File: config.mk
export PLATFORM = asap7
export DESIGN_NAME = regfile_dump
export DESIGN_NICKNAME = d
export VERILOG_FILES = /design/src/rtl/regfile_dump.sv
export SDC_FILE = /design/constraint.sdc
export NUM_CORES = 1
export LEC_CHECK = 0
export BUFFER_PORTS_ARGS = -buffer_cell BUFx4_ASAP7_75t_R
export CAP_MARGIN = 20
export CORE_ASPECT_RATIO = 1.75
export CORE_MARGIN = 1
export CORE_UTILIZATION = 45
export CORNER = BC
export CTS_BUF_LIST = BUFx2_ASAP7_75t_R
export DETAILED_ROUTE_END_ITERATION = 7
export PLACE_DENSITY = 0.77
export SLEW_MARGIN = 10
export SYNTH_ARGS = -nofsm -noshare
export SYNTH_HDL_FRONTEND = slang
export SYNTH_SLANG_ARGS = --single-unit
export TNS_END_PERCENT = 10
File: constraint.sdc
# times in ps, capacitances in fF
create_clock -name clk -period 245 [get_ports clk]
set_clock_uncertainty 20 [all_clocks]
set_input_delay 12.25 -clock clk [delete_from_list [all_inputs] [get_ports clk]]
set_output_delay 12.25 -clock clk [all_outputs]
set_load 2 [all_outputs]
File: src/rtl/regfile_dump.sv
// regfile_dump: scans a register file through a dedicated read port and
// streams each (address, data) entry out over a valid/ready handshake.
// A one-cycle start begins a scan; a one-cycle done marks its end.
// Optional build macro: REGDUMP_SKIP_ZERO_EN suppresses zero-valued entries.
module regfile_dump #(
   parameter int ADDR_W = 5,
   parameter int DATA_W = 32
) (
   input  logic              clk,
   input  logic              rst,
   input  logic              start,
   input  logic              abort,
   output logic [ADDR_W-1:0] rf_raddr,
   input  logic [DATA_W-1:0] rf_rdata,
   output logic              out_valid,
   input  logic              out_ready,
   output logic [ADDR_W-1:0] out_addr,
   output logic [DATA_W-1:0] out_data,
   output logic              out_last,
   output logic              busy,
   output logic              done
);

   localparam logic [1:0] IDLE = 2'd0;
   localparam logic [1:0] READ = 2'd1;
   localparam logic [1:0] SEND = 2'd2;
   localparam logic [1:0] DONE = 2'd3;

   logic [1:0]        state;
   logic [1:0]        state_next;
   logic [ADDR_W-1:0] ptr;
   logic [ADDR_W-1:0] ptr_next;
   logic              capture;
   logic              last_ptr;

   assign last_ptr = (ptr == {ADDR_W{1'b1}});

   // The read port always follows the scan pointer, so the register file
   // presents the entry for the current address combinationally.
   assign rf_raddr = ptr;

   // Next-state and pointer logic; abort overrides every other decision.
   always_comb begin
      state_next = state;
      ptr_next   = ptr;
      capture    = 1'b0;
      case (state)
         IDLE: begin
            if (start) begin
               ptr_next   = '0;
               state_next = READ;
            end
         end
         READ: begin
`ifdef REGDUMP_SKIP_ZERO_EN
            if (rf_rdata == '0) begin
               if (last_ptr) begin
                  state_next = DONE;
               end else begin
                  ptr_next = ptr + ADDR_W'(1);
               end
            end else begin
               capture    = 1'b1;
               state_next = SEND;
            end
`else
            capture    = 1'b1;
            state_next = SEND;
`endif
         end
         SEND: begin
            if (out_ready) begin
               if (last_ptr) begin
                  state_next = DONE;
               end else begin
                  ptr_next   = ptr + ADDR_W'(1);
                  state_next = READ;
               end
            end
         end
         DONE: begin
            state_next = IDLE;
         end
         default: begin
            state_next = IDLE;
         end
      endcase
      if (abort) begin
         state_next = IDLE;
         ptr_next   = ptr;
         capture    = 1'b0;
      end
   end

   // State, pointer and registered outputs; flags are decoded from the
   // next state so they are aligned with the state they describe.
   always_ff @(posedge clk) begin
      if (rst) begin
         state     <= IDLE;
         ptr       <= '0;
         out_addr  <= '0;
         out_data  <= '0;
         out_last  <= 1'b0;
         out_valid <= 1'b0;
         busy      <= 1'b0;
         done      <= 1'b0;
      end else begin
         state     <= state_next;
         ptr       <= ptr_next;
         out_valid <= (state_next == SEND);
         busy      <= (state_next == READ) || (state_next == SEND);
         done      <= (state_next == DONE);
         if (capture) begin
            out_addr <= ptr;
            out_data <= rf_rdata;
            out_last <= last_ptr;
         end
      end
   end

endmodule

File: asap7_excerpts/config.mk
# From asap7/config.mk (excerpt)
# The design's config.mk overrides what is set with ?=.
export DONT_USE_CELLS          = *x1p*_ASAP7* *xp*_ASAP7*
export DONT_USE_CELLS          += SDF* ICG*
export PLACE_DENSITY ?= 0.60
export MIN_ROUTING_LAYER       ?= M2
export MIN_CLK_ROUTING_LAYER   ?= M4
export MAX_ROUTING_LAYER       ?= M7
File: asap7_excerpts/tech.lef
# From asap7/lef/asap7_tech_1x_201209.lef (excerpt)
LAYER M2
  TYPE ROUTING ;
  DIRECTION HORIZONTAL ;
  WIDTH 0.018 ;
  PITCH 0.045 0.036 ;
END M2
LAYER M3
  TYPE ROUTING ;
  DIRECTION VERTICAL ;
  PITCH 0.036 ;
  WIDTH 0.018 ;
END M3
LAYER M4
  TYPE ROUTING ;
  DIRECTION HORIZONTAL ;
  PITCH 0.048 ;
  WIDTH 0.024 ;
END M4
LAYER M5
  TYPE ROUTING ;
  DIRECTION VERTICAL ;
  PITCH 0.048 ;
  WIDTH 0.024 ;
END M5
LAYER M6
  TYPE ROUTING ;
  DIRECTION HORIZONTAL ;
  PITCH 0.064 ;
  WIDTH 0.032 ;
END M6
LAYER M7
  TYPE ROUTING ;
  DIRECTION VERTICAL ;
  PITCH 0.064 ;
  WIDTH 0.032 ;
  TYPE ROUTING ;
  DIRECTION VERTICAL ;
END M7
# From asap7/lef/asap7sc7p5t_28_R_1x_220121a.lef (excerpt)
SITE asap7sc7p5t
  CLASS CORE ;
  SIZE 0.054 BY 0.270 ;
END asap7sc7p5t
File: asap7_excerpts/setRC.tcl
# From asap7/setRC.tcl (excerpt)
# Resistance in kohm and capacitance in fF, per um of wire. Final timing uses extracted values instead.
set_layer_rc -layer M2 -resistance 4.62311E-02 -capacitance 1.84542E-01
set_layer_rc -layer M3 -resistance 3.63251E-02 -capacitance 1.53955E-01
set_layer_rc -layer M4 -resistance 2.03083E-02 -capacitance 1.89434E-01
set_layer_rc -layer M5 -resistance 1.93005E-02 -capacitance 1.71593E-01
set_layer_rc -layer M6 -resistance 1.18619E-02 -capacitance 1.76146E-01
set_layer_rc -layer M7 -resistance 1.25311E-02 -capacitance 1.47030E-01
set_wire_rc -signal -resistance 3.23151E-02 -capacitance 1.73323E-01
set_wire_rc -clock -resistance 5.13971E-02 -capacitance 1.44549E-01
File: asap7_excerpts/cells.lib
/* Parts of the Liberty data used for synthesis and timing (excerpt, values as in the source).
   Cells: for some kinds of gate, the type with the most total area after synthesis. Some cells of
   the worst setup path after synthesis are included. Delay tables are given for some arcs of that
   path. Of an arc's conditions, only those that set its delay on the path are kept. Units and
   nominal conditions, the same in each file, are given once. Other cells, attributes and tables are
   omitted. */
/* asap7/lib/NLDM/asap7sc7p5t_INVBUF_RVT_FF_nldm_220122.lib.gz */
library (asap7sc7p5t_INVBUF_RVT_FF_nldm_211120) {
  delay_model : table_lookup;
  capacitive_load_unit (1,ff);
  leakage_power_unit : "1pW";
  time_unit : "1ps";
  voltage_unit : "1V";
  nom_temperature : 0;
  nom_voltage : 0.77;
  operating_conditions (PVT_0P77V_0C) {
    process : 1;
    temperature : 0;
    voltage : 0.77;
  }
  cell (INVx1_ASAP7_75t_R) {
    area : 0.04374;
    leakage_power () {
      value : 32.6162;
    }
    pin (Y) {
      direction : output;
      function : "!A";
      max_capacitance : 46.08;
    }
    pin (A) {
      direction : input;
      capacitance : 0.683716;
    }
  }
}
/* asap7/lib/NLDM/asap7sc7p5t_OA_RVT_FF_nldm_211120.lib.gz */
library (asap7sc7p5t_OA_RVT_FF_nldm_211120) {
  lu_table_template (delay_template_7x7_x1) {
    variable_1 : input_net_transition;
    variable_2 : total_output_net_capacitance;
  }
  cell (OA211x2_ASAP7_75t_R) {
    area : 0.11664;
    leakage_power () {
      value : 109.87;
    }
    pin (Y) {
      direction : output;
      function : "(A1 * B * C) + (A2 * B * C)";
      max_capacitance : 92.16;
      timing () {
        related_pin : "B";
        timing_sense : positive_unate;
        timing_type : combinational;
        when : "(A1 * A2 * C)";
        cell_fall (delay_template_7x7_x1) {
          index_1 ("5, 10, 20, 40, 80, 160, 320");
          index_2 ("1.44, 2.88, 5.76, 11.52, 23.04, 46.08, 92.16");
          values ( \
            "25.5709, 28.4498, 33.0229, 40.6906, 54.6497, 81.6411, 135.344", \
            "27.1545, 30.0301, 34.6137, 42.2793, 56.2518, 83.2508, 136.919", \
            "30.2822, 33.1619, 37.7473, 45.4664, 59.4371, 86.4662, 140.152", \
            "37.2423, 40.0897, 44.6696, 52.339, 66.1468, 93.1346, 146.809", \
            "48.6831, 51.7503, 56.5542, 64.3494, 78.3568, 105.297, 158.872", \
            "65.2794, 68.6959, 73.9071, 82.1731, 96.3258, 123.216, 176.919", \
            "90.0987, 93.9446, 99.7867, 108.586, 123.282, 150.49, 204.032" \
          );
        }
      }
    }
    pin (A1) {
      direction : input;
      capacitance : 0.541166;
    }
    pin (A2) {
      direction : input;
      capacitance : 0.570419;
    }
    pin (B) {
      direction : input;
      capacitance : 0.437017;
    }
    pin (C) {
      direction : input;
      capacitance : 0.447261;
    }
  }
}
/* asap7/lib/NLDM/asap7sc7p5t_SIMPLE_RVT_FF_nldm_211120.lib.gz */
library (asap7sc7p5t_SIMPLE_RVT_FF_nldm_250407) {
  cell (NAND2x1_ASAP7_75t_R) {
    area : 0.08748;
    cell_leakage_power : 73.0228;
    leakage_power () {
      value : 73.0228;
    }
    pin (Y) {
      direction : output;
      function : "(!A) + (!B)";
      max_capacitance : 46.08;
    }
    pin (A) {
      direction : input;
      capacitance : 1.07898;
    }
    pin (B) {
      direction : input;
      capacitance : 1.08055;
    }
  }
  cell (OR2x2_ASAP7_75t_R) {
    area : 0.08748;
    cell_leakage_power : 106.799;
    leakage_power () {
      value : 106.799;
    }
    pin (Y) {
      direction : output;
      function : "(A) + (B)";
      max_capacitance : 92.16;
    }
    pin (A) {
      direction : input;
      capacitance : 0.574119;
    }
    pin (B) {
      direction : input;
      capacitance : 0.572042;
    }
  }
}
/* asap7/lib/NLDM/asap7sc7p5t_SEQ_RVT_FF_nldm_220123.lib */
library (asap7sc7p5t_SEQ_RVT_FF_nldm_220123) {
  lu_table_template (delay_template_7x7) {
    variable_1 : input_net_transition;
    variable_2 : total_output_net_capacitance;
  }
  cell (DFFHQNx1_ASAP7_75t_R) {
    area : 0.2916;
    leakage_power () {
      value : 150.698;
    }
    pin (QN) {
      direction : output;
      function : "IQN";
      max_capacitance : 46.08;
      timing () {
        related_pin : "CLK";
        timing_sense : non_unate;
        timing_type : rising_edge;
        cell_rise (delay_template_7x7) {
          index_1 ("5, 10, 20, 40, 80, 160, 320");
          index_2 ("0.72, 1.44, 2.88, 5.76, 11.52, 23.04, 46.08");
          values ( \
            "33.7549, 37.0862, 42.5329, 51.6495, 67.6078, 98.0141, 158.312", \
            "35.3278, 38.6193, 44.0722, 53.2093, 69.1807, 99.5755, 159.863", \
            "37.8917, 41.225, 46.6707, 55.7888, 71.7458, 102.15, 162.447", \
            "41.5975, 44.9369, 50.3807, 59.4977, 75.4545, 105.863, 166.15", \
            "46.4214, 49.7606, 55.2055, 64.3239, 80.2705, 110.691, 170.977", \
            "52.6827, 56.0193, 61.4665, 70.5944, 86.5556, 116.977, 177.287", \
            "60.1412, 63.481, 68.9239, 78.0464, 94.0076, 124.42, 184.711" \
          );
        }
      }
    }
    pin (CLK) {
      direction : input;
      capacitance : 0.52201;
    }
    pin (D) {
      direction : input;
      capacitance : 0.62135;
    }
    ff (IQN,IQNN) {
      clocked_on : "CLK";
      next_state : "!D";
    }
  }
}
# Yosys cells after proc, flatten, opt, wreduce, memory -nomap -nowiden
# Index checks and enable logic that the tools add are counted.
[totals] regBits=48 output_inout_bits=46 wordCells=35
[classes] addsub=1 n_eq_ne=10 n_mux=11 n_bitwise=1 n_reduce_logical=4
[ops] operator="2-to-1 mux 5 bit" n=3
[ops] operator="one-hot mux 5 bit (2 select lines)" n=1
[ops] operator="== test 2 bit (second input constant)" n=4
[ops] operator="2-to-1 mux 2 bit" n=4
[ops] operator="one-hot mux 2 bit (4 select lines)" n=1
[ops] operator="inequality test 2 bit (second input constant)" n=3
[ops] operator="adder 5 x 1 -> 5 bit (second input constant)" n=1
[ops] operator="== test 5 bit (second input constant)" n=1
[ops] operator="AND reduction 5 bit" n=1
[ops] operator="== test 2 x 1 -> 1 bit (second input constant)" n=2
[ops] operator="zero test 2 bit" n=1
[ops] operator="2-to-1 mux 1 bit" n=2
[ops] operator="nonzero test 2 bit" n=1
[ops] operator="logical OR 1 bit" n=1
[ops] operator="inverter 1 bit" n=1

# Depth between registers and ports, before layout
[depth] depth_word=7 mapped_depth=7

# Worst setup path after synthesis
# No wires, ideal clock.
[synth_timing] path_kind="register -> register" start="register state[1]" end="register out_data[10]" setup_ps=10.1 arrival_ps=161.8 t_required_ps=214.9 path_slack_ps=53.1 path_stages_with_launch=8 path_buffers=3 period_less_slack_ps=191.9 cell_sequence="DFFHQNx1 -> BUFx6f -> INVx2 -> OR3x1 -> BUFx3 -> BUFx3 -> OR2x2 -> OA211x2"
[synth_between] elab_chain_len=3
[synth_lines] item="from (decl)" line="29" text="logic [1:0] state;"
[synth_lines] item="from (signal assigned)" line="108" text="state <= state_next;"
[synth_lines] item="== test 2 x 1 -> 1 bit" line="47" text="case (state)"
[synth_lines] item="2-to-1 mux 1 bit" line="47"
[synth_lines] item="2-to-1 mux 1 bit" line="88" text="if (abort) begin"
[synth_lines] item="to (signal assigned)" line="115" text="out_data <= rf_rdata;"
[synth_lines] item="to (decl)" line="18" text="output logic [DATA_W-1:0] out_data,"
# Every way passes these cells.
# A chain may end at the register's enable or synchronous reset.

# Worst setup path after layout
[layout_timing] start="register state[0]" end="register out_last"
[layout_between] elab_chain_len=3
[layout_lines] item="== test 2 x 1 -> 1 bit" line="47"
[layout_lines] item="2-to-1 mux 1 bit" line="47"
[layout_lines] item="2-to-1 mux 1 bit" line="88"
[layout_lines] item="to (signal assigned)" line="116" text="out_last <= last_ptr;"
[layout_lines] item="to (decl)" line="19" text="output logic out_last,"
# Every way passes these cells.

# The excerpt's cells in the synthesized netlist
[synth_cells_by_type] lib_cell="DFFHQNx1" n=48 total_area_um2=13.997
[synth_cells_by_type] lib_cell="OA211x2" n=41 total_area_um2=4.782
[synth_cells_by_type] lib_cell="OR2x2" n=32 total_area_um2=2.799
[synth_cells_by_type] lib_cell="INVx1" n=49 total_area_um2=2.143
[synth_cells_by_type] lib_cell="NAND2x1" n=12 total_area_um2=1.050
[synth_cells_by_type] lib_cell="other types (22)" n=51 total_area_um2=5.336
[synth_cells_by_type] lib_cell="total" n=233 total_area_um2=30.108

# Worst setup path after synthesis, arc by arc
# No wires, ideal clock.
[synth_launch] path_kind="register -> register" launch_clk_at_ps=0.0
[synth_path_arcs] lib_cell="DFFHQNx1" arc="CLK -> QN" edge_in_out="rise -> rise" in_slew_ps=0.0 load_fF=1.33 arc_delay_ps=35.1
[synth_path_arcs] lib_cell="BUFx6f" arc="A -> Y" edge_in_out="rise -> rise" in_slew_ps=16.7 load_fF=6.13 arc_delay_ps=16.3
[synth_path_arcs] lib_cell="INVx2" arc="A -> Y" edge_in_out="rise -> fall" in_slew_ps=9.7 load_fF=4.09 arc_delay_ps=9.1
[synth_path_arcs] lib_cell="OR3x1" arc="B -> Y" edge_in_out="fall -> fall" in_slew_ps=12.0 load_fF=1.27 arc_delay_ps=22.7
[synth_path_arcs] lib_cell="BUFx3" arc="A -> Y" edge_in_out="fall -> fall" in_slew_ps=11.3 load_fF=5.96 arc_delay_ps=18.7
[synth_path_arcs] lib_cell="BUFx3" arc="A -> Y" edge_in_out="fall -> fall" in_slew_ps=13.1 load_fF=5.71 arc_delay_ps=19.0
[synth_path_arcs] lib_cell="OR2x2" arc="B -> Y" edge_in_out="fall -> fall" in_slew_ps=12.8 load_fF=0.43 arc_delay_ps=16.8
[synth_path_arcs] lib_cell="OA211x2" arc="B -> Y" edge_in_out="fall -> fall" in_slew_ps=5.6 load_fF=0.62 arc_delay_ps=24.1
[synth_capture] arrival_ps=161.8 t_required_ps=214.9 path_slack_ps=53.1

==> flow_summary.yaml <==
run_status:
  status: "completed"
place:
  portBuffers: 82
  place_hpwl_um: 474
  place.gp.congestion: 0.534
  post-place-ws_ps: 44.2
route:
  vias_per_cell: 5.45
  vias: 2460
  ant_nets: 0
  detail_route.wl_per_cell_um: 1.55
  drc: 0
  drtIter0Drc: 29
  totalWireLength_um: 699
  first_pass_iters: 4
global_route:
  m4_usage_pct: 2.65
  grt-busiest-layer: "M3"
  grt-ovfl-total: 0
  grt_use_total_pct: 7.95
  grt.m2_usage_pct: 13.9
  grt_first_pass_wirelength_mm: 1.07
  grtUsagem3_pct: 18.1
  grt_pass1_vias: 2412
  grt_max_degree: 38
timing:
  whs_ps: 2.68
  final.setup.tns_ps: 0
  rsz0062_at_grt: "no"
  clock.fmax_ghz: 4.56
  setup_viol: 0
  postLayoutSetupSlackWorst_ps: 25.8
  hold_viol: 0
  relSlewSlack_pct: 77.1
  worst_pin_slew_ps: 73.2
  slew_viol_final: 0
  min_period_ps: 219
  period_share_pct: 89.5
yosys:
  yosys.area.top_type: "DFFHQNx1"
  syn-cell-area_um2: 30.1
  synth.distinct_cells: 27
  synth_nets: 270
  ys_seq_elements: 48
  synth_top_area_share_pct: 46.5
  yosys_warnings: 1
  syn_inst: 233
  yosys-top-cells-area: "DFFHQNx1, OA211x2, OR2x2"
  ys_seq_area_share_pct: 46.5
  syn_area_per_cell_um2: 0.129
critical_path:
  cp_max_fo: 37
  cp.arrival_ps: 233
  worstPathRequired_ps: 259
  end_kind: "register"
  startpoint_type: "register"
  crit_type: "reg2reg"
clock_network:
  cts_num_sinks: 48
  postCtsSetupBuffers: 0
  clockBufferDepth: 2
  cts-resized-gates: 0
  cts_made_buffers: 5
  path_clk_slew_ps: 33
  cts_hold_buffers: 42
  clk_latency_ps: 41
  htree_levels: 2
  cts_tree: "built"
  clockRootBuffer: "BUFx2"
finish:
  layout_common_cells: "BUFx4, BUFx2, INVx1"
  drive_gt1_share_pct: 64.9
  post-route-util_pct: 69.0
  final_common_cell: "BUFx4"
  final_net_count: 409
  antenna_cells: 0
  areaGrowthSynthToFinish_pct: 48.6
floorplanning:
  dieArea_um2: 105
  boundaryPins: 83
  die_h_um: 12.8
  core-area_um2: 64.8
  die_x_um: 8.18
  initial_core_util_pct: 46.4
  rows: 39
power_and_ir_drop:
  vdd_drop_max_mv: 3.80
  p_per_area_nw_per_um2: 12200
  cellLeakagePower_uw: 0.0306
run:
  drv_cap: 0
worst_hold_path:
  holdCritPathClass: "in2reg"
==> synthesized netlist by cell type (all sizes together) <==
cell,n
AOI21,2
AOI211,1
INV,50
AO31,1
DFFHQN,48
NOR2,4
AO211,1
AO21,2
NAND2,12
AND5,3
AO32,3
OR2,33
OR5,1
AND2,5
OA211,41
AND3,3
OR3,1
AND4,2
BUF,18
OA21,1
NOR3,1
==> worst paths after layout <==
| kind | start | to | slack, ps | depth (start not counted) |
|---|---|---|---|---|
| min reg2reg | out_data[14] | out_data[14] | 33 | 2 |
| max reg2reg | state[0] | out_last | 26 | 5 |
| max | state[0] | out_last | 26 | 5 |
| min | rf_rdata[24] | out_data[24] | 3 | 4 |
==> stage by stage <==
stage          std cells  area [um^2]  total power [uW]
2_1_floorplan        233         30.1               364
3_3_place_gp         380         39.6               402
3_5_place_dp         380         39.6               402
4_1_cts              430         43.2               541
5_1_grt              451         44.7               560
6_report             451         44.7               545
==> layer usage <==
layer / vias to the layer above / routed length [um]
M5: 0 / 52
M3: 120 / 388
M1: 1031 / -
M7: - / 0
M2: 1245 / 216
M6: 0 / 0
M4: 64 / 41
==> final cells by class <==
cell class | instances | area, um^2
Fill cell | 336 | 20.1
Sequential cell | 48 | 14.0
Timing Repair Buffer | 150 | 13.5
Multi-Input combinational cell | 117 | 12.2
Tap cell | 78 | 2.27
Inverter | 50 | 2.20
Clock buffer | 6 | 0.437
Clock inverter | 2 | 0.131
==> power by group <==
| part | internal (uW) | switching (uW) | leakage [uW] |
|---|---|---|---|
| clock | 36.9 | 96.0 | 0.000342 |
| combinational | 64.4 | 38.1 | 0.0223 |
| sequential | 306 | 3.40 | 0.00789 |
| total | 408 | 138 | 0.0306 |
==> worst max-delay path: stages, from the launching register on <==
cell      delay (ps)
DFFHQNx1          59
OR3x1             30
BUFx3             31
OR2x4             37
AOI21x1            9
BUFx2             14
==> cells by family after synthesis <==
kind of cell | count (synthesis) | share of synthesized area (%)
buffers and inverters | 68 | 12.9
AND/OR/NAND/NOR | 65 | 19.8
AO/OA/AOI/OAI | 52 | 20.9
flip-flops | 48 | 46.5
==> state kept, by name, summed over array words and instances (netlist names) <==
name       flops
busy           1
done           1
out_addr       5
out_data      32
out_last       1
out_valid      1
rf_raddr       5
state          2
No activity file was read; power rests on OpenSTA's default activity.
